The PDK used here is ASAP7 with modified .lib files: the timing, capacitance and power values were changed, while the .lef, .gds and wire RC files are unchanged. All results below are for the modified .lib, and differ from what the original PDK gives.

### src/rtl/fetch_unit_if.sv
// Fetch-stage bus: instruction-memory handshake, redirect input and the
// instruction/fields presented to decode.
interface fetch_unit_if #(
    parameter int AW = 32
);
    logic          imem_req;
    logic [AW-1:0] imem_addr;
    logic          imem_ack;
    logic [31:0]   imem_rdata;
    logic          id_ready;
    logic          br_taken;
    logic [AW-1:0] br_target;
    logic          if_valid;
    logic [31:0]   if_instr;
    logic [AW-1:0] if_pc;
    logic [3:0]    op;
    logic [3:0]    rd;
    logic [3:0]    rs1;
    logic [3:0]    rs2;
    logic [15:0]   imm;

    modport master (
        output imem_req, imem_addr, if_valid, if_instr, if_pc, op, rd, rs1, rs2, imm,
        input  imem_ack, imem_rdata, id_ready, br_taken, br_target
    );

    modport slave (
        input  imem_req, imem_addr, if_valid, if_instr, if_pc, op, rd, rs1, rs2, imm,
        output imem_ack, imem_rdata, id_ready, br_taken, br_target
    );
endinterface

### src/rtl/fetch_unit.sv
// Instruction fetch stage: PC, request/ack fetch from instruction memory,
// branch redirect (also while a fetch is outstanding) and decode hand-off.
module fetch_unit #(
    parameter int            AW       = 32,
    parameter logic [AW-1:0] RESET_PC = '0
) (
    input  logic         clk,
    input  logic         rst_n,
    fetch_unit_if.master bus
);
    typedef enum logic [1:0] {BOOT, FETCH, DISCARD, ISSUE} state_t;

    state_t        state;
    state_t        state_next;
    logic [AW-1:0] pc;
    logic [AW-1:0] tgt;
    logic [AW-1:0] ipc;
    logic [31:0]   ir;
    logic          valid;

    always_ff @(posedge clk or negedge rst_n) begin
        if (!rst_n) state <= BOOT;
        else        state <= state_next;
    end

    always_comb begin
        state_next = state;
        case (state)
            BOOT:    state_next = FETCH;
            FETCH: begin
                if (bus.imem_ack && !bus.br_taken)      state_next = ISSUE;
                else if (!bus.imem_ack && bus.br_taken) state_next = DISCARD;
            end
            DISCARD: if (bus.imem_ack) state_next = FETCH;
            ISSUE:   if (bus.br_taken || bus.id_ready) state_next = FETCH;
            default: state_next = BOOT;
        endcase
    end

    // The address of an outstanding request never moves; a redirect that
    // arrives mid-fetch is parked in tgt until the stale ack is dropped.
    always_ff @(posedge clk or negedge rst_n) begin
        if (!rst_n) begin
            pc  <= RESET_PC;
            tgt <= '0;
            ipc <= '0;
            ir  <= '0;
        end else begin
            case (state)
                FETCH: begin
                    if (bus.imem_ack && !bus.br_taken) begin
                        ir  <= bus.imem_rdata;
                        ipc <= pc;
                        pc  <= pc + AW'(4);
                    end else if (bus.imem_ack && bus.br_taken) begin
                        pc <= bus.br_target;
                    end else if (bus.br_taken) begin
                        tgt <= bus.br_target;
                    end
                end
                DISCARD: begin
                    if (bus.imem_ack) pc  <= bus.br_taken ? bus.br_target : tgt;
                    else if (bus.br_taken) tgt <= bus.br_target;
                end
                ISSUE: begin
                    if (bus.br_taken) pc <= bus.br_target;
                end
                default: ;
            endcase
        end
    end

    // Fields are forced to zero outside ISSUE since opcode 0 is a real ADD.
    always_comb begin
        valid          = (state == ISSUE);
        bus.imem_req   = (state == FETCH) || (state == DISCARD);
        bus.imem_addr  = pc;
        bus.if_valid   = valid;
        bus.if_instr   = valid ? ir  : 32'd0;
        bus.if_pc      = valid ? ipc : '0;
        bus.op         = bus.if_instr[31:28];
        bus.rd         = bus.if_instr[27:24];
        bus.rs1        = bus.if_instr[23:20];
        bus.rs2        = bus.if_instr[19:16];
        bus.imm        = bus.if_instr[15:0];
    end
endmodule

### src/flat_wrapper.sv
// flat-port wrapper written by rule: the top's interface ports become plain ports
module fetch_unit_flat 
#(
    parameter int            AW       = 32,
    parameter logic [AW-1:0] RESET_PC = '0
)
  (clk, rst_n, bus_imem_req, bus_imem_addr, bus_if_valid, bus_if_instr, bus_if_pc, bus_op, bus_rd, bus_rs1, bus_rs2, bus_imm, bus_imem_ack, bus_imem_rdata, bus_id_ready, bus_br_taken, bus_br_target);
  fetch_unit_if #(.AW(AW)) bus_i ();
  input  logic clk;
  input  logic rst_n;
  output wire logic [$bits(bus_i.imem_req)-1:0] bus_imem_req;
  output wire logic [$bits(bus_i.imem_addr)-1:0] bus_imem_addr;
  output wire logic [$bits(bus_i.if_valid)-1:0] bus_if_valid;
  output wire logic [$bits(bus_i.if_instr)-1:0] bus_if_instr;
  output wire logic [$bits(bus_i.if_pc)-1:0] bus_if_pc;
  output wire logic [$bits(bus_i.op)-1:0] bus_op;
  output wire logic [$bits(bus_i.rd)-1:0] bus_rd;
  output wire logic [$bits(bus_i.rs1)-1:0] bus_rs1;
  output wire logic [$bits(bus_i.rs2)-1:0] bus_rs2;
  output wire logic [$bits(bus_i.imm)-1:0] bus_imm;
  input wire logic [$bits(bus_i.imem_ack)-1:0] bus_imem_ack;
  input wire logic [$bits(bus_i.imem_rdata)-1:0] bus_imem_rdata;
  input wire logic [$bits(bus_i.id_ready)-1:0] bus_id_ready;
  input wire logic [$bits(bus_i.br_taken)-1:0] bus_br_taken;
  input wire logic [$bits(bus_i.br_target)-1:0] bus_br_target;
  assign bus_imem_req = bus_i.imem_req;
  assign bus_imem_addr = bus_i.imem_addr;
  assign bus_if_valid = bus_i.if_valid;
  assign bus_if_instr = bus_i.if_instr;
  assign bus_if_pc = bus_i.if_pc;
  assign bus_op = bus_i.op;
  assign bus_rd = bus_i.rd;
  assign bus_rs1 = bus_i.rs1;
  assign bus_rs2 = bus_i.rs2;
  assign bus_imm = bus_i.imm;
  assign bus_i.imem_ack = bus_imem_ack;
  assign bus_i.imem_rdata = bus_imem_rdata;
  assign bus_i.id_ready = bus_id_ready;
  assign bus_i.br_taken = bus_br_taken;
  assign bus_i.br_target = bus_br_target;
  fetch_unit #(.AW(AW), .RESET_PC(RESET_PC)) u_core (.clk(clk), .rst_n(rst_n), .bus(bus_i));
endmodule
### config.mk
export PLATFORM = asap7
export DESIGN_NAME = fetch_unit_flat
export DESIGN_NICKNAME = d
export VERILOG_FILES = /design/src/rtl/fetch_unit_if.sv /design/src/rtl/fetch_unit.sv /design/src/flat_wrapper.sv
export SDC_FILE = /design/constraint.sdc
export NUM_CORES = 1
export LEC_CHECK = 0
export BUFFER_PORTS_ARGS = -buffer_cell BUFx4_ASAP7_75t_R
export CAP_MARGIN = 5
export CORE_MARGIN = 0.5
export CORE_UTILIZATION = 42
export CORNER = WC
export DETAILED_ROUTE_END_ITERATION = 8
export PLACE_DENSITY = 0.62
export SYNTH_ARGS = -nofsm -noshare
export SYNTH_HDL_FRONTEND = slang
export SYNTH_SLANG_ARGS = --single-unit
export WC_NLDM_LIB_FILES = /design/modified/asap7sc7p5t_AO_RVT_SS_nldm_211120.lib /design/modified/asap7sc7p5t_INVBUF_RVT_SS_nldm_220122.lib /design/modified/asap7sc7p5t_OA_RVT_SS_nldm_211120.lib /design/modified/asap7sc7p5t_SIMPLE_RVT_SS_nldm_211120.lib /design/modified/asap7sc7p5t_SEQ_RVT_SS_nldm_220123.lib
### constraint.sdc
# times in ps, capacitances in fF
create_clock -name clk -period 780 [get_ports clk]
set_clock_uncertainty 5 [all_clocks]
set_input_delay 117 -clock clk [delete_from_list [all_inputs] [get_ports clk]]
set_output_delay 117 -clock clk [all_outputs]
set_load 1 [all_outputs]
### asap7_excerpts/config.mk
# Excerpt of asap7/config.mk
# The design's config.mk overrides what is set with ?=.
export DONT_USE_CELLS          = *x1p*_ASAP7* *xp*_ASAP7*
export DONT_USE_CELLS          += SDF* ICG*
export PLACE_DENSITY ?= 0.60
export MIN_ROUTING_LAYER       ?= M2
export MIN_CLK_ROUTING_LAYER   ?= M4
export MAX_ROUTING_LAYER       ?= M7
### asap7_excerpts/tech.lef
# Excerpt of asap7/lef/asap7_tech_1x_201209.lef
LAYER M1
  TYPE ROUTING ;
  DIRECTION VERTICAL ;
  PITCH 0.036 ;
  WIDTH 0.018 ;
END M1
LAYER M2
  TYPE ROUTING ;
  DIRECTION HORIZONTAL ;
  WIDTH 0.018 ;
  PITCH 0.045 0.036 ;
END M2
LAYER M3
  TYPE ROUTING ;
  DIRECTION VERTICAL ;
  PITCH 0.036 ;
  WIDTH 0.018 ;
END M3
LAYER M4
  TYPE ROUTING ;
  DIRECTION HORIZONTAL ;
  PITCH 0.048 ;
  WIDTH 0.024 ;
END M4
LAYER M5
  TYPE ROUTING ;
  DIRECTION VERTICAL ;
  PITCH 0.048 ;
  WIDTH 0.024 ;
END M5
LAYER M6
  TYPE ROUTING ;
  DIRECTION HORIZONTAL ;
  PITCH 0.064 ;
  WIDTH 0.032 ;
END M6
LAYER M7
  TYPE ROUTING ;
  DIRECTION VERTICAL ;
  PITCH 0.064 ;
  WIDTH 0.032 ;
  TYPE ROUTING ;
  DIRECTION VERTICAL ;
END M7
# Excerpt of asap7/lef/asap7sc7p5t_28_R_1x_220121a.lef
SITE asap7sc7p5t
  CLASS CORE ;
  SIZE 0.054 BY 0.270 ;
END asap7sc7p5t
### asap7_excerpts/setRC.tcl
# Excerpt of asap7/setRC.tcl
# Resistance in kohm and capacitance in fF, per um of wire. Final timing uses extracted values instead.
set_layer_rc -layer M2 -resistance 4.62311E-02 -capacitance 1.84542E-01
set_layer_rc -layer M3 -resistance 3.63251E-02 -capacitance 1.53955E-01
set_layer_rc -layer M4 -resistance 2.03083E-02 -capacitance 1.89434E-01
set_layer_rc -layer M5 -resistance 1.93005E-02 -capacitance 1.71593E-01
set_layer_rc -layer M6 -resistance 1.18619E-02 -capacitance 1.76146E-01
set_layer_rc -layer M7 -resistance 1.25311E-02 -capacitance 1.47030E-01
set_wire_rc -signal -resistance 3.23151E-02 -capacitance 1.73323E-01
set_wire_rc -clock -resistance 5.13971E-02 -capacitance 1.44549E-01
### asap7_excerpts/modified/cells.lib
/* modified .lib: these are not the original PDK's values */
/* Excerpt of the modified library that the flow read. Cells: for some kinds of gate, the type with
   the most total area after synthesis (run 1). Some cells of the worst setup path after layout (run
   1) are included. Delay tables are given for some arcs of that path, cut to the rows and columns
   near its slews and loads. Of an arc's conditions, only those that set its delay on the path are
   kept. Further tables are examples, with their first few index points only. Units and nominal
   conditions, the same in each file, are given once. Other cells, attributes and tables are
   omitted. */
/* /design/modified/asap7sc7p5t_AO_RVT_SS_nldm_211120.lib (modified) */
library (asap7sc7p5t_AO_RVT_SS_nldm_211120) {
  delay_model : table_lookup;
  capacitive_load_unit (1,ff);
  leakage_power_unit : "1pW";
  time_unit : "1ps";
  voltage_unit : "1V";
  nom_voltage : 0.63;
  lu_table_template (delay_template_7x7_x1) {
    variable_1 : input_net_transition;
    variable_2 : total_output_net_capacitance;
  }
  power_lut_template (power_template_7x7_x1) {
    variable_1 : input_transition_time;
    variable_2 : total_output_net_capacitance;
  }
  cell (AO21x1_ASAP7_75t_R) {
    area : 0.08748;
    leakage_power () {
      value : 702.051;
    }
    pin (Y) {
      direction : output;
      function : "(A1 * A2) + (B)";
      max_capacitance : 46.08;
      internal_power () {
        related_pin : "B";
        when : "(!A1 * !A2)";
        rise_power (power_template_7x7_x1) {
          index_1 ("5, 10, 20");
          index_2 ("0.72, 1.44");
          values ( \
            "0.0520175, 0.0537239", \
            "0.0505107, 0.0522831", \
            "0.0477403, 0.0493086" \
          );
        }
      }
    }
    pin (A1) {
      direction : input;
      capacitance : 0.509361;
    }
    pin (A2) {
      direction : input;
      capacitance : 0.522969;
    }
    pin (B) {
      direction : input;
      capacitance : 0.52385;
    }
  }
  cell (AOI221x1_ASAP7_75t_R) {
    area : 0.20412;
    pin (Y) {
      direction : output;
      function : "(!A1 * !B1 * !C) + (!A1 * !B2 * !C) + (!A2 * !B1 * !C) + (!A2 * !B2 * !C)";
      max_capacitance : 46.08;
      timing () {
        related_pin : "B2";
        timing_sense : negative_unate;
        timing_type : combinational;
        when : "(A1 * !A2 * B1 * !C)";
        cell_fall (delay_template_7x7_x1) {
          index_1 ("20, 40");
          index_2 ("0.72, 1.44");
          values ( \
            "35.3987, 45.9678", \
            "43.2682, 54.3398" \
          );
        }
      }
    }
    pin (A1) {
      direction : input;
      capacitance : 0.812674;
    }
    pin (A2) {
      direction : input;
      capacitance : 0.767971;
    }
    pin (B1) {
      direction : input;
      capacitance : 0.813913;
    }
    pin (B2) {
      direction : input;
      capacitance : 0.774411;
    }
    pin (C) {
      direction : input;
      capacitance : 0.808455;
    }
  }
}
/* /design/modified/asap7sc7p5t_INVBUF_RVT_SS_nldm_220122.lib (modified) */
library (asap7sc7p5t_INVBUF_RVT_SS_nldm_211120) {
  lu_table_template (delay_template_7x7_x1) {
    variable_1 : input_net_transition;
    variable_2 : total_output_net_capacitance;
  }
  cell (BUFx2_ASAP7_75t_R) {
    area : 0.0729;
    leakage_power () {
      value : 810.937;
    }
    pin (Y) {
      direction : output;
      function : "A";
      max_capacitance : 92.16;
    }
    pin (A) {
      direction : input;
      capacitance : 0.49637;
    }
  }
  cell (BUFx3_ASAP7_75t_R) {
    area : 0.08748;
    pin (Y) {
      direction : output;
      function : "A";
      max_capacitance : 92.16;
      timing () {
        related_pin : "A";
        timing_sense : positive_unate;
        timing_type : combinational;
        cell_fall (delay_template_7x7_x1) {
          index_1 ("40, 80");
          index_2 ("2.88, 5.76, 11.52");
          values ( \
            "40.4033, 46.0787, 56.0753", \
            "51.3206, 57.2445, 67.4644" \
          );
        }
      }
    }
    pin (A) {
      direction : input;
      capacitance : 0.575953;
    }
  }
  cell (INVx1_ASAP7_75t_R) {
    area : 0.04374;
    leakage_power () {
      value : 544.512;
    }
    pin (Y) {
      direction : output;
      function : "!A";
      max_capacitance : 46.08;
      timing () {
        related_pin : "A";
        timing_sense : negative_unate;
        timing_type : combinational;
        cell_rise (delay_template_7x7_x1) {
          index_1 ("5, 10, 20");
          index_2 ("0.72, 1.44, 2.88");
          values ( \
            "16.9906, 25.0058, 40.8326", \
            "20.0164, 28.0869, 43.9318", \
            "26.0091, 34.2492, 50.1297" \
          );
        }
      }
    }
    pin (A) {
      direction : input;
      capacitance : 0.590341;
    }
  }
}
/* /design/modified/asap7sc7p5t_OA_RVT_SS_nldm_211120.lib (modified) */
library (asap7sc7p5t_OA_RVT_SS_nldm_211120) {
  lu_table_template (delay_template_7x7_x1) {
    variable_1 : input_net_transition;
    variable_2 : total_output_net_capacitance;
  }
  cell (OA21x2_ASAP7_75t_R) {
    area : 0.10206;
    leakage_power () {
      value : 1697.06;
    }
    pin (Y) {
      direction : output;
      function : "(A1 * B) + (A2 * B)";
      max_capacitance : 92.16;
      timing () {
        related_pin : "A1";
        timing_sense : positive_unate;
        timing_type : combinational;
        cell_rise (delay_template_7x7_x1) {
          index_1 ("5, 10, 20");
          index_2 ("1.44, 2.88");
          values ( \
            "26.8756, 32.0396", \
            "28.2383, 33.4094", \
            "31.3108, 36.4572" \
          );
        }
      }
    }
    pin (A1) {
      direction : input;
      capacitance : 0.538655;
    }
    pin (A2) {
      direction : input;
      capacitance : 0.57007;
    }
    pin (B) {
      direction : input;
      capacitance : 0.558188;
    }
  }
}
/* /design/modified/asap7sc7p5t_SIMPLE_RVT_SS_nldm_211120.lib (modified) */
library (asap7sc7p5t_SIMPLE_RVT_SS_nldm_211120) {
  lu_table_template (delay_template_7x7_x1) {
    variable_1 : input_net_transition;
    variable_2 : total_output_net_capacitance;
  }
  power_lut_template (power_template_7x7_x1) {
    variable_1 : input_transition_time;
    variable_2 : total_output_net_capacitance;
  }
  cell (AND2x2_ASAP7_75t_R) {
    area : 0.08748;
    leakage_power () {
      value : 1016.31;
    }
    pin (Y) {
      direction : output;
      function : "(A * B)";
      max_capacitance : 92.16;
      timing () {
        related_pin : "A";
        timing_sense : positive_unate;
        timing_type : combinational;
        cell_rise (delay_template_7x7_x1) {
          index_1 ("5, 10, 20");
          index_2 ("1.44, 2.88");
          values ( \
            "25.7818, 30.9513", \
            "27.081, 32.2479", \
            "29.4677, 34.6186" \
          );
        }
      }
    }
    pin (A) {
      direction : input;
      capacitance : 0.362472;
    }
    pin (B) {
      direction : input;
      capacitance : 0.397214;
    }
  }
  cell (MAJx2_ASAP7_75t_R) {
    area : 0.13122;
    leakage_power () {
      value : 1991.08;
    }
    pin (Y) {
      direction : output;
      function : "(A * B) + (A * C) + (B * C)";
      max_capacitance : 92.16;
      timing () {
        related_pin : "A";
        timing_sense : positive_unate;
        timing_type : combinational;
        cell_rise (delay_template_7x7_x1) {
          index_1 ("5, 10");
          index_2 ("1.44, 2.88, 5.76");
          values ( \
            "53.2728, 63.1672, 80.3013", \
            "55.8355, 65.7023, 82.8573" \
          );
        }
      }
    }
    pin (A) {
      direction : input;
      capacitance : 0.65038;
    }
    pin (B) {
      direction : input;
      capacitance : 1.22409;
    }
    pin (C) {
      direction : input;
      capacitance : 1.03267;
    }
  }
  cell (NAND2x1_ASAP7_75t_R) {
    area : 0.08748;
    leakage_power () {
      value : 479.353;
    }
    pin (Y) {
      direction : output;
      function : "(!A) + (!B)";
      max_capacitance : 46.08;
      timing () {
        related_pin : "B";
        timing_sense : negative_unate;
        timing_type : combinational;
        cell_rise (delay_template_7x7_x1) {
          index_1 ("40, 80, 160");
          index_2 ("0.72, 1.44, 2.88");
          values ( \
            "24.7229, 31.4448, 41.9681", \
            "32.9272, 42.0641, 56.3093", \
            "44.1609, 56.791, 76.5406" \
          );
        }
      }
    }
    pin (A) {
      direction : input;
      capacitance : 0.795413;
    }
    pin (B) {
      direction : input;
      capacitance : 0.795022;
    }
  }
  cell (NOR2x1_ASAP7_75t_R) {
    area : 0.08748;
    leakage_power () {
      value : 486.911;
    }
    pin (Y) {
      direction : output;
      function : "(!A * !B)";
      max_capacitance : 46.08;
      timing () {
        related_pin : "A";
        timing_sense : negative_unate;
        timing_type : combinational;
        cell_rise (delay_template_7x7_x1) {
          index_1 ("5, 10, 20");
          index_2 ("0.72, 1.44, 2.88");
          values ( \
            "23.0088, 30.6814, 45.8593", \
            "25.7017, 33.4313, 48.6715", \
            "30.3636, 38.151, 53.4839" \
          );
        }
      }
      internal_power () {
        related_pin : "B";
        rise_power (power_template_7x7_x1) {
          index_1 ("5, 10, 20");
          index_2 ("0.72, 1.44, 2.88");
          values ( \
            "0.186226, 0.188936, 0.190424", \
            "0.181232, 0.184484, 0.187203", \
            "0.177205, 0.179849, 0.183909" \
          );
        }
      }
    }
    pin (A) {
      direction : input;
      capacitance : 0.752164;
    }
    pin (B) {
      direction : input;
      capacitance : 0.764523;
    }
  }
  cell (OR3x1_ASAP7_75t_R) {
    area : 0.08748;
    leakage_power () {
      value : 504.731;
    }
    pin (Y) {
      direction : output;
      function : "(A) + (B) + (C)";
      max_capacitance : 46.08;
      timing () {
        related_pin : "A";
        timing_sense : positive_unate;
        timing_type : combinational;
        cell_fall (delay_template_7x7_x1) {
          index_1 ("20, 40, 80");
          index_2 ("1.44, 2.88, 5.76");
          values ( \
            "80.4403, 95.3238, 120.918", \
            "89.5308, 104.423, 130.011", \
            "105.832, 121.062, 146.927" \
          );
        }
      }
    }
    pin (A) {
      direction : input;
      capacitance : 0.598605;
    }
    pin (B) {
      direction : input;
      capacitance : 0.556884;
    }
    pin (C) {
      direction : input;
      capacitance : 0.557452;
    }
  }
  cell (OR4x1_ASAP7_75t_R) {
    area : 0.10206;
    pin (Y) {
      direction : output;
      function : "(A) + (B) + (C) + (D)";
      max_capacitance : 46.08;
      timing () {
        related_pin : "C";
        timing_sense : positive_unate;
        timing_type : combinational;
        cell_fall (delay_template_7x7_x1) {
          index_1 ("80, 160");
          index_2 ("0.72, 1.44");
          values ( \
            "113.131, 123.7", \
            "127.799, 138.862" \
          );
        }
      }
    }
    pin (A) {
      direction : input;
      capacitance : 0.603847;
    }
    pin (B) {
      direction : input;
      capacitance : 0.555769;
    }
    pin (C) {
      direction : input;
      capacitance : 0.55138;
    }
    pin (D) {
      direction : input;
      capacitance : 0.572191;
    }
  }
  cell (OR4x2_ASAP7_75t_R) {
    area : 0.11664;
    pin (Y) {
      direction : output;
      function : "(A) + (B) + (C) + (D)";
      max_capacitance : 92.16;
      timing () {
        related_pin : "A";
        timing_sense : positive_unate;
        timing_type : combinational;
        cell_fall (delay_template_7x7_x1) {
          index_1 ("40, 80, 160");
          index_2 ("2.88, 5.76, 11.52");
          values ( \
            "128.884, 147.743, 177.891", \
            "146.872, 165.464, 195.606", \
            "175.956, 195.185, 226.035" \
          );
        }
      }
    }
    pin (A) {
      direction : input;
      capacitance : 0.602121;
    }
    pin (B) {
      direction : input;
      capacitance : 0.553467;
    }
    pin (C) {
      direction : input;
      capacitance : 0.550882;
    }
    pin (D) {
      direction : input;
      capacitance : 0.570381;
    }
  }
  cell (TIEHIx1_ASAP7_75t_R) {
    area : 0.04374;
    leakage_power () {
      value : 0.58683;
    }
    pin (H) {
      direction : output;
      function : "1";
    }
  }
  cell (XNOR2x2_ASAP7_75t_R) {
    area : 0.16038;
    leakage_power () {
      value : 2328.77;
    }
    pin (Y) {
      direction : output;
      function : "(A * B) + (!A * !B)";
      max_capacitance : 92.16;
      timing () {
        related_pin : "A";
        timing_sense : positive_unate;
        timing_type : combinational;
        when : "B";
        cell_rise (delay_template_7x7_x1) {
          index_1 ("5, 10, 20");
          index_2 ("1.44, 2.88");
          values ( \
            "31.5814, 37.4097", \
            "32.892, 38.7224", \
            "35.4752, 41.2949" \
          );
        }
      }
    }
    pin (A) {
      direction : input;
      capacitance : 0.938279;
    }
    pin (B) {
      direction : input;
      capacitance : 0.893143;
    }
  }
}
/* /design/modified/asap7sc7p5t_SEQ_RVT_SS_nldm_220123.lib (modified) */
library (asap7sc7p5t_SEQ_RVT_SS_nldm_220123) {
  lu_table_template (delay_template_7x7) {
    variable_1 : input_net_transition;
    variable_2 : total_output_net_capacitance;
  }
  power_lut_template (passive_power_template_7x1) {
    variable_1 : input_transition_time;
  }
  cell (DFFASRHQNx1_ASAP7_75t_R) {
    area : 0.37908;
    leakage_power () {
      value : 2602.85;
    }
    pin (QN) {
      direction : output;
      function : "IQN";
      max_capacitance : 46.08;
      timing () {
        related_pin : "CLK";
        timing_sense : non_unate;
        timing_type : rising_edge;
        cell_fall (delay_template_7x7) {
          index_1 ("20, 40");
          index_2 ("1.44, 2.88, 5.76, 11.52");
          values ( \
            "94.2774, 108.339, 128.678, 161.033", \
            "101.113, 115.184, 135.509, 167.899" \
          );
        }
      }
    }
    pin (CLK) {
      direction : input;
      capacitance : 0.507759;
      internal_power () {
        when : "(!D * !RESETN * !SETN * !QN)";
        rise_power (passive_power_template_7x1) {
          index_1 ("5, 10, 20");
          values ( \
            "0.225004, 0.223338, 0.220698" \
          );
        }
      }
    }
    pin (D) {
      direction : input;
      capacitance : 0.617539;
    }
    pin (RESETN) {
      direction : input;
      capacitance : 0.823709;
    }
    pin (SETN) {
      direction : input;
      capacitance : 1.2009;
    }
    ff (IQN,IQNN) {
      clear : "!SETN";
      clocked_on : "CLK";
      next_state : "!D";
      preset : "!RESETN";
    }
  }
}
The following results are with the modified .lib, not the original.
* Word level (Yosys, flattened, before mapping)
Index checks and enable logic that the tools add are counted.
** Storage, ports and cells
- Bits of input ports :: 69
- Bits in registers :: 130
** Cells by class
- Add/subtract/negate cells :: 1
- Equality and inequality tests :: 11
- Multiplexer cells :: 17
- Reductions and logical operators :: 14
** Operator list (number)
- $mux 32 :: 10
- $pmux 32 s3 :: 1
- $pmux 32 s2 :: 1
- $add 32x3->32 const B :: 1
- $mux 2 :: 4
- $ne 2x2->1 const B :: 4
- $pmux 2 s4 :: 1
- $reduce_and 4->1 :: 2
- $ne 3x1->1 const B :: 2
- $eq 2x2->1 const B :: 2
- $ne 2x1->1 const B :: 2
- $logic_and 1x1->1 :: 3
- $reduce_and 3->1 :: 1
- $reduce_bool 3->1 :: 1
- $eq 2x1->1 const B :: 1
- $logic_not 1->1 :: 2
- $logic_not 2->1 :: 1
- $logic_or 1x1->1 :: 2
- $reduce_and 2->1 :: 1
- $reduce_bool 2->1 :: 1

* Longest topological paths before layout
Gate-level depths: netlist (run 1).
- Depth after elaboration :: 5
- Mapped depth :: 8

* Worst setup path after synthesis (run 1)
Ideal clock, no wire load.
- Path type :: reg2reg
- Start :: reg u_core.pc[2] (netlist: u_core.bus.imem_addr[2])
- End :: reg u_core.pc[28] (netlist: u_core.bus.imem_addr[28])
- Period minus slack after synthesis :: 750.6 ps
- Arrival :: 703.9 ps
- Cell stages (with the launch flop) :: 7
- Library setup time :: 41.7 ps
- Slack :: 29.4 ps
- Cells stage by stage :: DFFASRHQNx1 OR4x2 OR4x1 OR3x2 OR4x1 AO21x1 AOI21x1
** Between the ends
- Longest elaborated chain between the ends :: 3
** RTL lines
- from (decl) :: line fetch_unit.sv:15 : logic [AW-1:0] pc;
- from (signal assigned) :: line fetch_unit.sv:54 : pc <= pc + AW'(4);
- from (signal assigned) :: line fetch_unit.sv:56 : pc <= bus.br_target;
- from (signal assigned) :: line fetch_unit.sv:62 : if (bus.imem_ack) pc <= bus.br_taken ? bus.br_target : tgt;
- $add 32x3->32 :: line fetch_unit.sv:54
- $mux 32 :: line fetch_unit.sv:51 : if (bus.imem_ack && !bus.br_taken) begin
- $pmux 32 s3 :: line fetch_unit.sv:49 : case (state)
No other way between the ends.
A chain may end at the register's enable or synchronous reset.

* Worst setup path in the final report (run 1)
- Start :: reg u_core.pc[2] (netlist: u_core.bus.imem_addr[2])
- End :: reg u_core.pc[25] (netlist: u_core.bus.imem_addr[25])
The elaborated chain is that of the path after synthesis.

* Cells and area after synthesis (run 1), for the excerpt's cell types
** Cells by type
- DFFASRHQNx1 :: number 130, area of all instances 49.280 sq um
- NOR2x1 :: number 131, area of all instances 11.460 sq um
- AO21x1 :: number 101, area of all instances 8.835 sq um
- BUFx2 :: number 85, area of all instances 6.196 sq um
- OA21x2 :: number 54, area of all instances 5.511 sq um
- NAND2x1 :: number 57, area of all instances 4.986 sq um
- INVx1 :: number 73, area of all instances 3.193 sq um
- OR3x1 :: number 21, area of all instances 1.837 sq um
- OR4x1 :: number 16, area of all instances 1.633 sq um
- AND2x2 :: number 12, area of all instances 1.050 sq um
- AOI221x1 :: number 5, area of all instances 1.021 sq um
- XNOR2x2 :: number 4, area of all instances 0.642 sq um
- MAJx2 :: number 1, area of all instances 0.131 sq um
- OR4x2 :: number 1, area of all instances 0.117 sq um
- TIEHIx1 :: number 1, area of all instances 0.044 sq um
- types not in the excerpt (18) :: number 116, area of all instances 14.434 sq um
- total :: number 808, area of all instances 110.371 sq um

* Slew, load and delay along the final worst setup path (run 1)
With extracted wires. A load is pins plus wire; the timer also models wire resistance, so a delay can differ from the table's value at that load.
** Start of the path
- Path type :: reg2reg
- Clock arrival at the launching flip-flop :: 122.6 ps
** Arcs
- DFFASRHQNx1 :: pins CLK -> QN, edge in and out rise -> fall, wire delay to the input 0.0 ps, slew at the input 24.7 ps, fanout 5, load 3.45 fF, cell delay 113.8 ps
- OR4x2 :: pins A -> Y, edge in and out fall -> fall, wire delay to the input 0.4 ps, slew at the input 66.0 ps, fanout 4, load 3.49 fF, cell delay 144.2 ps
- OR3x1 :: pins A -> Y, edge in and out fall -> fall, wire delay to the input 0.8 ps, slew at the input 65.7 ps, fanout 5, load 4.01 fF, cell delay 125.0 ps
- OR4x1 :: pins C -> Y, edge in and out fall -> fall, wire delay to the input 0.6 ps, slew at the input 88.5 ps, fanout 2, load 1.44 fF, cell delay 125.2 ps
- BUFx3 :: pins A -> Y, edge in and out fall -> fall, wire delay to the input 0.1 ps, slew at the input 52.1 ps, fanout 6, load 4.30 fF, cell delay 46.4 ps
- OR4x1 :: pins D -> Y, edge in and out fall -> fall, wire delay to the input 0.4 ps, slew at the input 23.5 ps, fanout 1, load 0.81 fF, cell delay 100.8 ps
- NAND2x1 :: pins B -> Y, edge in and out fall -> rise, wire delay to the input 0.0 ps, slew at the input 41.7 ps, fanout 1, load 0.93 fF, cell delay 27.0 ps
- AOI221x1 :: pins B2 -> Y, edge in and out rise -> fall, wire delay to the input 0.1 ps, slew at the input 28.9 ps, fanout 1, load 0.72 fF, cell delay 38.9 ps
** End of the path
- Arrival :: 846.4 ps
- Data required time :: 874.8 ps
- Slack :: 28.4 ps

The following results are with the modified .lib, not the original.
==> impl_summary.txt, run 1 <==
----------------------------------------------------
[Critical path]
  Crit Path Class ... flip-flop to flip-flop
  Required time at the endpoint of the critical path ... 875 ps
  Launching point of the worst reg2reg path ... u_core.bus.imem_addr[2]
  R2R Setup Slk ... 28 ps
  Destination of the worst register-to-register timing path ... u_core.bus.imem_addr[25]
  Beginning of the critical path ... u_core.bus.imem_addr[2]
  Maximum fanout count along the critical path ... 6
  R2R cell count ... 7
  Endpoint class of the critical path ... flip-flop
  WP data arrival ... ~850 ps
  Launching element type of the critical path ... flip-flop

[Yosys]
  Synthesized area per cell ... between 0.1 and 0.15 um^2
  Leading register cell type out of synthesis ... DFFASRHQNx1
  Top cell type by total area after synthesis ... DFFASRHQNx1
  Synthesized cell area ... between 100 and 150 um^2
  Synth area leaders ... DFFASRHQNx1, NOR2x1, AO21x1, BUFx2, OA21x2
  Post-synthesis register bit count ... between 100 and 150
  Post-synth top area share ... 44.6%
  Fraction of the yosys area taken by sequential cells ... 44.6%
  Ys async rst share ... 100%
  Synth Instances ... 808
  Number of warning messages in the yosys log ... 1
  Synth cell count leaders ... NOR2x1, DFFASRHQNx1, AO21x1, BUFx2, INVx1
  Yosys cell types ... 33
  Most common cell in the synthesized netlist ... NOR2x1

[STA]
  Max-Slew Margin vs Limit ... between 20 and 25%
  Upper clock frequency limit ... 1330 MHz
  Sum of negative setup slack ... 0 ps
  Transition time at the pin with the least slew margin ... 249 ps
  Fin. max-slew vios ... 0
  Final cycle utilization of the critical path ... 96.4%
  RSZ-0062 raised after global routing ... no
  Hold violation total from the final report ... 0
  Number of endpoints failing setup at the final stage ... 0
  Shortest period the worst path allows ... roughly 750 ps
  Worst hold-check slack ... 17.3 ps

[Detailed routing]
  Violation count after the first detailed-routing iteration ... 174
  Ratio of routed vias to standard cells ... 7.04
  M3 Wirelength ... 1.17 mm
  Post-DR wirelength/cell ... 2.08 um
  M4 wirelength from detailed routing ... 275 um
  DRC viols ... 0
  Routed M2 length ... around 1.1 mm
  Drt total wl ... between 2 and 3 mm
  Length of the first detailed-routing pass in iterations ... 5
  Post-DRT Antenna Nets ... 0
  DR vias ... 8682

[Clock tree]
  Clock buffer depth ... 2
  Clock tree sinks ... 130
  Clock latency on the worst-skew pair ... 124 ps
  H-tree Lvls ... 4
  Clock-pin slew reported for the worst setup and hold paths after clock tree synthesis ... 26 ps
  Clock tree from TritonCTS ... done
  Post-CTS Repair Setup Buffers ... 0
  Clock root buffer ... BUFx4
  TritonCTS buffer count ... 17
  PostCTS Resize Cnt ... 0
  Hold bufs inserted after CTS ... 0

[Floorplanning]
  Die width ... 17.2 um
  Core Area ... 257 um^2
  Starting density of the core ... 42.9%
  Cell Rows ... 59
  Height of the die ... about 17 um
  Io pins ... 199
  DIE AREA ... roughly 300 um^2

[Status]
  Status ... completed

[Global route]
  Total GRT Usage ... 10.5%
  Maximum number of pins on one net before global-route repair ... 83
  Via count of the first global-routing pass ... 7768
  Grt ovf ... 0
  First-pass GRT wire length ... 4.05 mm

[Placed design]
  Total of buffers placed on input and output ports ... 198
  Post-place instance area ... 137 um^2
  Total half-perimeter wirelength after legalization and detailed placement ... 1.86 mm
  Final weighted congestion in routability-driven placement ... 0.546

[Finish]
  Antenna diode count ... 0
  Proportion of layout cells with a drive suffix above 1 ... 31.6%
  Net count reported at finish ... approximately 1200
  Layout-stage area growth over the synthesis result ... 30.3%
  Final std cell area, no fill ... 144 um^2

[Power and ir drop]
  Cell leakage power ... just under 0.8 uW
  Pwr dens ... around 6000 nW/um^2
  Max IR drop VDD ... 2.42 mV

[Run]
  Number of max-cap violations ... 0

[Hold path]
  Tightest Hold Check Type ... primary input to asynchronous set/reset pin

----------------------------------------------------
==> report_power, final <==
part           total, uW  internal [uW]  switching [uW]
sequential           330            272            57.1
clock                176           93.9            81.8
combinational        363            193             170
total                869            559             309
==> worst max-delay path by stage <==
stage                                     to  slack [ps]
CTS                               bus_imm[0]          30
global route                      bus_imm[0]           6
detailed placement  u_core.bus.imem_addr[25]          42
floorplan           u_core.bus.imem_addr[28]          29
finish              u_core.bus.imem_addr[25]          28
global placement    u_core.bus.imem_addr[25]          50
==> cell families (layout without fill, tap and decap cells) <==
group                      count (synthesis)  count (layout)  share of synthesized area, %
AOI/OAI and AO/OA                        258             258                          25.4
xor gates and xnor gates                   4               4                         0.581
adders and majority gates                  1               1                         0.119
buffers and inverters                    158             336                          8.51
DFF                                      130             130                          44.6
other                                      1             130                        0.0396
and+or+nand+nor                          256             256                          20.7
==> layout by cell type, fill, tap and decap left out, drive strengths merged, types with 3 or more instances in the layout <==
cell,n
OR3,22
TIEHI,130
AO22,16
NOR2,131
OA21,54
OR2,3
BUF,252
AOI21,5
OR4,17
AO21,101
DFFASRHQN,130
OAI21,15
AOI221,5
AOI22,14
AO221,12
NAND2,57
AO32,21
OA211,8
OR5,4
AND3,8
XNOR2,4
CKINVDC,7
OAI22,3
AND2,12
INV,77
==> critical path, cell delays in order (launching register included) <==
cell         delay [ps]
DFFASRHQNx1         114
OR4x2               144
OR3x1               125
OR4x1               125
BUFx3                46
OR4x1               101
NAND2x1              27
AOI221x1             39
==> per-layer routing <==
| layer | global-route usage, % | vias to the layer above | part of all wire [%] |
|---|---|---|---|
| M1 | - | 3201 | - |
| M2 | 27.2 | 4838 | 41 |
| M3 | 19.4 | 552 | 46 |
| M4 | 3.07 | 91 | 11 |
| M5 | 2.16 | 0 | 2.3 |
| M6 | 0 | 0 | 0 |
| M7 | 0 | - | 0 |
==> metrics by stage <==
step / setup WS, ps / instances / utilization, % / power, uW
final: 28.4 / 1233 / 55.9 / 869
after global routing: 6.05 / 1233 / 55.9 / 902
after CTS: 30.2 / 1233 / 55.9 / 873
after detailed placement: 41.9 / 1201 / 53.1 / 697
after global placement: 49.7 / 1201 / 53.1 / 695
after floorplan: 29.4 / 937 / - / 563
==> layout make-up <==
type | instances | area (um^2)
clock buffers | 21 | 4.30
fillers | 1399 | 113
clock inverters | 11 | 2.77
well taps | 118 | 3.44
tie cells | 130 | 5.69
multi-input cells | 519 | 51.7
flip-flops and latches | 130 | 49.3
repair buffers | 231 | 23.4
inverters | 73 | 3.21
==> registers in the layout, indices dropped and copies added (netlist names) <==
signal                count
u_core.bus.imem_addr     32
u_core.ipc               32
u_core.ir                32
u_core.tgt               32
u_core.state              2
Note: power is estimated with default switching activity, not from simulation.
==> inputs of run 2 (changes only) <==
Settings changed: CTS_CLUSTER_SIZE from default to 14, GPL_TIMING_DRIVEN from default to 0, SETUP_SLACK_MARGIN from default to 40.0.
The following results are with the modified .lib, not the original.
==> impl_summary.txt, run 2 (synthesis results as in run 1) <==
----------------------------------------------------
[Critical path]
  Destination of the worst register-to-register timing path ... u_core.bus.imem_addr[30]
  R2R cell count ... 7 (unchanged)
  R2R Setup Slk ... 41 ps (+12 ps)
  Maximum fanout count along the critical path ... 7 (+1)
  Launching point of the worst reg2reg path ... u_core.bus.imem_addr[8]
  Launching element type of the critical path ... flip-flop
  Crit Path Class ... flip-flop to flip-flop
  Required time at the endpoint of the critical path ... 860 ps (-14 ps)
  WP data arrival ... 820 ps (-27 ps)
  Endpoint class of the critical path ... flip-flop

[Global route]
  Via count of the first global-routing pass ... 8064 (+3.8%)
  First-pass GRT wire length ... 4.39 mm (+8.2%)
  Maximum number of pins on one net before global-route repair ... 63 (-24%)
  Grt ovf ... 0 (unchanged)
  Total GRT Usage ... 11.5% (+0.99 points)

[STA]
  Max-Slew Margin vs Limit ... 34.6% (+13 points)
  Fin worst setup slack ... 40.8 ps (+12.4 ps)
  Number of endpoints failing setup at the final stage ... 0 (unchanged)
  Final cycle utilization of the critical path ... 94.8% (-1.6 points)
  Hold violation total from the final report ... 0 (unchanged)
  Shortest period the worst path allows ... 739 ps (-12.4 ps)
  Worst hold-check slack ... 13.6 ps (-3.71 ps)
  Transition time at the pin with the least slew margin ... 209 ps (-40.3 ps)
  RSZ-0062 raised after global routing ... yes
  Upper clock frequency limit ... 1350 MHz (+1.7%)
  Fin. max-slew vios ... 0 (unchanged)

[Placed design]
  Total of buffers placed on input and output ports ... 198 (unchanged)
  Final weighted congestion in routability-driven placement ... 0.540 (-1.1%)
  Total half-perimeter wirelength after legalization and detailed placement ... 2.13 mm (+15%)
  DP Worst Slack ... -24.1 ps (-66.0 ps)

[Finish]
  Proportion of layout cells with a drive suffix above 1 ... 35.7% (+4.1 points)
  Share of the core filled with cells in the final layout ... 57.7% (+1.8 points)
  Net count reported at finish ... 1243 (+6.1%)
  Layout-stage area growth over the synthesis result ... 34.4%
  Most frequent cells in the layout ... BUFx4, NOR2x1, DFFASRHQNx1, TIEHIx1, AO21x1
  Commonest non-fill, non-tap cell in the layout ... BUFx4
  Antenna diode count ... 0 (unchanged)

[Detailed routing]
  Violation count after the first detailed-routing iteration ... 202 (+16%)
  DRC viols ... 0 (unchanged)
  Ratio of routed vias to standard cells ... 6.97 (-0.98%)
  Drt total wl ... 2.84 mm (+11%)
  Post-DR wirelength/cell ... 2.18 um (+5.0%)
  Post-DRT Antenna Nets ... 0 (unchanged)
  Length of the first detailed-routing pass in iterations ... 3 (-2)
  DR vias ... 9092 (+4.7%)

[Hold path]
  Tightest Hold Check Type ... primary input to asynchronous set/reset pin

[Floorplanning]
  DIE AREA ... 296 um^2 (unchanged)
  Die width ... 17.2 um (unchanged)
  Cell Rows ... 59 (unchanged)
  Starting density of the core ... 42.9% (unchanged)
  Core Area ... 257 um^2 (unchanged)
  Io pins ... 199 (unchanged)
  Height of the die ... 17.2 um (unchanged)

[Power and ir drop]
  Pwr dens ... 5940 nW/um^2 (-1.7%)
  Cell leakage power ... 0.812 uW (+5.7%)
  Max IR drop VDD ... 2.47 mV (+2.2%)

[Run]
  Number of max-cap violations ... 0 (unchanged)

[Clock tree]
  H-tree Lvls ... 4 (unchanged)
  Clock latency on the worst-skew pair ... 124 ps (about the same)
  Clock root buffer ... BUFx4
  Clock tree from TritonCTS ... done
  Clock tree sinks ... 130 (unchanged)
  TritonCTS buffer count ... 17 (unchanged)
  Clock-pin slew reported for the worst setup and hold paths after clock tree synthesis ... 26 ps (about the same)
  Clock buffer depth ... 2 (unchanged)

[Status]
  Status ... completed

----------------------------------------------------
run 2: cell types whose count changed in the layout (fill, tap and decap cells not counted), moves of 2 or more:
cell | previous run | this run
BUFx2 | 0 | 82
CKINVDCx8 | 2 | 0
BUFx3 | 28 | 20
BUFx6f | 7 | 1
INVx5 | 0 | 2
BUFx24 | 0 | 2
CKINVDCx5p33 | 3 | 1
run 2: report_power, final:
part	switching, uW	internal (uW)
registers	57.3	272
clock network	78.4	90.5
logic	177	204
run 2: final cells by class:
class	count	area [um^2]
Multi-Input combinational cell	519	51.7
Clock inverter	11	1.88
Buffer	85	6.25
Tie cell	130	5.69
Fill cell	1463	109
Sequential cell	130	49.3
Tap cell	118	3.44
Timing Repair Buffer	218	22.8
Clock buffer	20	4.16
Inverter	73	3.19
run 2: critical path, cell delays in order, from the launching register on:
cell and delay [ps]:
DFFASRHQNx1 85, BUFx3 44, OR5x1 119, OR5x1 154
OR4x1 132, OR3x1 89, OA211x2 57, OAI22x1 18
run 2: worst max-delay path by stage:
stage	start	end	slack (ps)	cells past startpoint
5_1_grt	u_core.bus.imem_addr[2]	u_core.bus.imem_addr[24]	31	6
3_5_place_dp	u_core.bus.imem_addr[2]	u_core.bus.imem_addr[28]	-24	6
4_1_cts	u_core.bus.imem_addr[5]	u_core.bus.imem_addr[24]	27	6
3_3_place_gp	u_core.bus.imem_addr[2]	u_core.bus.imem_addr[28]	-22	6
2_1_floorplan	u_core.bus.imem_addr[2]	u_core.bus.imem_addr[28]	31	6
6_report	u_core.bus.imem_addr[8]	u_core.bus.imem_addr[30]	41	7
run 2: metal layers:
layer | global-route usage, % | routed length [um] | share of wire [%] | up-vias
M2 | 29.2 | 1170 | 41 | 5077
M4 | 3.13 | 285 | 10 | 84
M3 | 22.1 | 1330 | 47 | 587
M6 | 0 | 0 | 0 | 0
M1 | - | - | - | 3344
M5 | 2.07 | 56 | 2.0 | 0
M7 | 0 | 0 | 0 | -
run 2: per-stage QoR:
| step | instance area, um^2 | TNS [ps] | std cells | power [uW] |
|---|---|---|---|---|
| 2_1_floorplan | 116 | 0 | 937 | 563 |
| 3_3_place_gp | 140 | -42.5 | 1253 | 702 |
| 3_5_place_dp | 141 | -45.1 | 1255 | 705 |
| 4_1_cts | 148 | 0 | 1298 | 881 |
| 5_1_grt | 148 | 0 | 1304 | 912 |
| 6_report | 148 | 0 | 1304 | 881 |
run 2: repair_timing:
item                                    in CTS  in global routing
cloned                                       0                  0
setup buffers                               11                  6
gates resized for setup                      2                  3
endpoints found under the setup margin      10                 25
pin swaps                                    4                  9
hold buffers                                 1                  0
endpoints found under the hold margin       26                  0
==> inputs of run 3 (changes only) <==
Clock period 780 ps to 890 ps, I/O delays scaled along.
The following results are with the modified .lib, not the original.
==> impl_summary.txt, run 3 (synthesis results as in run 1) <==
----------------------------------------------------
[Detailed routing]
  M3 Wirelength ... 1.31 mm (-1.5%)
  DR vias ... 8932 (-1.8%)
  Violation count after the first detailed-routing iteration ... 163 (-19%)
  M4 wirelength from detailed routing ... 283 um (-0.70%)
  Routed M2 length ... 1.14 mm (-2.6%)
  Post-DR wirelength/cell ... 2.17 um (-0.46%)
  Post-DRT Antenna Nets ... 0 (unchanged)
  Drt total wl ... 2.79 mm (-1.8%)
  DRC viols ... 0 (unchanged)
  Length of the first detailed-routing pass in iterations ... 4 (+1)
  Ratio of routed vias to standard cells ... 6.95 (-0.38%)

[Finish]
  Proportion of layout cells with a drive suffix above 1 ... 34.6% (-1.1 points)
  Commonest non-fill, non-tap cell in the layout ... BUFx4
  Most frequent cells in the layout ... BUFx4, NOR2x1, DFFASRHQNx1, TIEHIx1, AO21x1
  Layout-stage area growth over the synthesis result ... 33.0%
  Net count reported at finish ... 1225 (-1.4%)
  Antenna diode count ... 0 (unchanged)
  Cell Count, Final, Fillers Out ... 1286 (-1.4%)
  Share of the core filled with cells in the final layout ... 57.1% (-0.61 points)

[Clock tree]
  Post-CTS Repair Setup Buffers ... 0 (-11)
  Clock-pin slew reported for the worst setup and hold paths after clock tree synthesis ... 26 ps (about the same)
  PostCTS Resize Cnt ... 0 (-2)
  Clock tree from TritonCTS ... done
  Clock latency on the worst-skew pair ... 124 ps (about the same)
  Hold bufs inserted after CTS ... 0 (-1)
  Clock tree sinks ... 130 (unchanged)
  TritonCTS buffer count ... 17 (unchanged)
  Clock root buffer ... BUFx4
  H-tree Lvls ... 4 (unchanged)
  Clock buffer depth ... 2 (unchanged)

[Power and ir drop]
  Fraction of power spent switching nets ... 35.4% (-0.091 points)
  Seq pwr share ... 38.1% (+0.7 points)
  Net load switching power ... 272 uW (-13%)
  Cell leakage power ... 0.799 uW (-1.6%)
  Total Power ... 767 uW (-13%)
  Max IR drop VDD ... 2.19 mV (-11%)
  Share of total power in combinational logic ... 42.1% (-1.3 points)
  Fraction of power consumed by the clock network ... 19.8% (+0.6 points)
  Internal Pwr Total ... 494 uW (-13%)
  Pwr dens ... 5220 nW/um^2 (-12%)

[Floorplanning]
  Io pins ... 199 (unchanged)
  Starting density of the core ... 42.9% (unchanged)
  Cell Rows ... 59 (unchanged)
  Height of the die ... 17.2 um (unchanged)
  Core Area ... 257 um^2 (unchanged)
  Die width ... 17.2 um (unchanged)
  DIE AREA ... 296 um^2 (unchanged)

[Critical path]
  WP data arrival ... 893 ps (+74 ps)
  Sequence of cells on the critical path ... OR4x2 -> OR3x1 -> OR4x1 -> OR2x2 -> AO21x1 -> AOI22x1
  Library cell contributing the largest single delay on the critical path ... OR4x1
  Delay of the slowest critical-path stage ... 168 ps (+14 ps)
  Maximum fanout count along the critical path ... 8 (+1)
  Crit Path Class ... flip-flop to flip-flop
  Endpoint class of the critical path ... flip-flop
  Required time at the endpoint of the critical path ... 965 ps (+104 ps)
  Buffers & Inverters on Critical Path ... 0 (-1)
  Family with the most delay on the worst path ... simple AND/OR/NAND/NOR gates
  Launching element type of the critical path ... flip-flop

[STA]
  Hold violation total from the final report ... 0 (unchanged)
  Max-Slew Margin vs Limit ... 23.7% (-11 points)
  Sum of negative setup slack ... 0 ps (unchanged)
  Final cycle utilization of the critical path ... 92.0% (-2.8 points)
  Number of endpoints failing setup at the final stage ... 0 (unchanged)
  Upper clock frequency limit ... 1220 MHz (-9.7%)
  Fin. max-slew vios ... 0 (unchanged)
  RSZ-0062 raised after global routing ... no
  Shortest period the worst path allows ... 819 ps (+79.4 ps)
  Transition time at the pin with the least slew margin ... 244 ps (+34.9 ps)

[Global route]
  Grt ovf ... 0 (unchanged)
  First-pass GRT wire length ... 4.34 mm (-0.98%)
  M2 Track Usage GR ... 29.6% (+0.37 points)
  M3 demand-to-capacity share in global routing ... 21.6% (-0.53 points)
  Total GRT Usage ... 11.4% (-0.087 points)
  Routing usage on M4 ... 2.77% (-0.35 points)
  Most congested layer reported by global routing ... M2
  Via count of the first global-routing pass ... 7915 (-1.8%)
  Maximum number of pins on one net before global-route repair ... 56 (-11%)

[Placed design]
  Final weighted congestion in routability-driven placement ... 0.546 (+1.1%)
  Total of buffers placed on input and output ports ... 198 (unchanged)
  Total half-perimeter wirelength after legalization and detailed placement ... 2.14 mm (+0.53%)
  Post-Place Cells ... 1255 (unchanged)

[Run]
  Number of max-cap violations ... 0 (unchanged)

[Status]
  Status ... completed

[Hold path]
  Tightest Hold Check Type ... primary input to asynchronous set/reset pin

----------------------------------------------------
==> run 3: layer usage <==
layer	up-vias	part of all wire [%]
M7	-	0
M6	0	0
M5	0	2.0
M4	88	10
M3	591	47
M2	4945	41
M1	3308	-
==> run 3: worst paths after layout <==
check                                    startpoint                  endpoint  slack, ps  cells past startpoint
setup / recovery            u_core.bus.imem_addr[2]  u_core.bus.imem_addr[24]         71                      6
hold / removal                                rst_n            u_core.tgt[26]          6                      1
setup reg to reg            u_core.bus.imem_addr[2]  u_core.bus.imem_addr[24]         71                      6
hold reg to reg            u_core.bus.imem_addr[30]  u_core.bus.imem_addr[30]         85                      1
max in group asynchronous                     rst_n            u_core.ipc[11]        731                      2
min in group clk                  bus_imem_rdata[4]              u_core.ir[4]         67                      2
==> run 3: layout make-up <==
cell class	instances	area (um^2)
Clock inverter	10	1.75
Multi-Input combinational cell	519	51.7
Tie cell	130	5.69
Clock buffer	21	4.42
Sequential cell	130	49.3
Buffer	85	6.20
Fill cell	1485	110
Inverter	73	3.19
Tap cell	118	3.44
Timing Repair Buffer	200	21.2
==> run 3: through the flow <==
stage	cell area, um^2	hold slack [ps]	setup WS (ps)
2_1_floorplan	116	79.4	139
3_3_place_gp	140	83.1	82.2
3_5_place_dp	141	83.8	79.8
4_1_cts	147	6.16	71.9
5_1_grt	147	1.07	52.1
6_report	147	6.48	71.4
==> run 3: worst register-to-register path: stages (launching register included) <==
cell	delay (ps)
DFFASRHQNx1	112
OR4x2	160
OR3x1	134
OR4x1	168
OR2x2	98
AO21x1	60
AOI22x1	38
==> run 3: power groups by stage <==
stage	clock network, uW	logic, uW	registers, uW
final	152	322	292
after global routing	159	340	297
after detailed placement	0	323	295
after global placement	0	321	295
after CTS	154	324	292
after floorplan	0	206	287
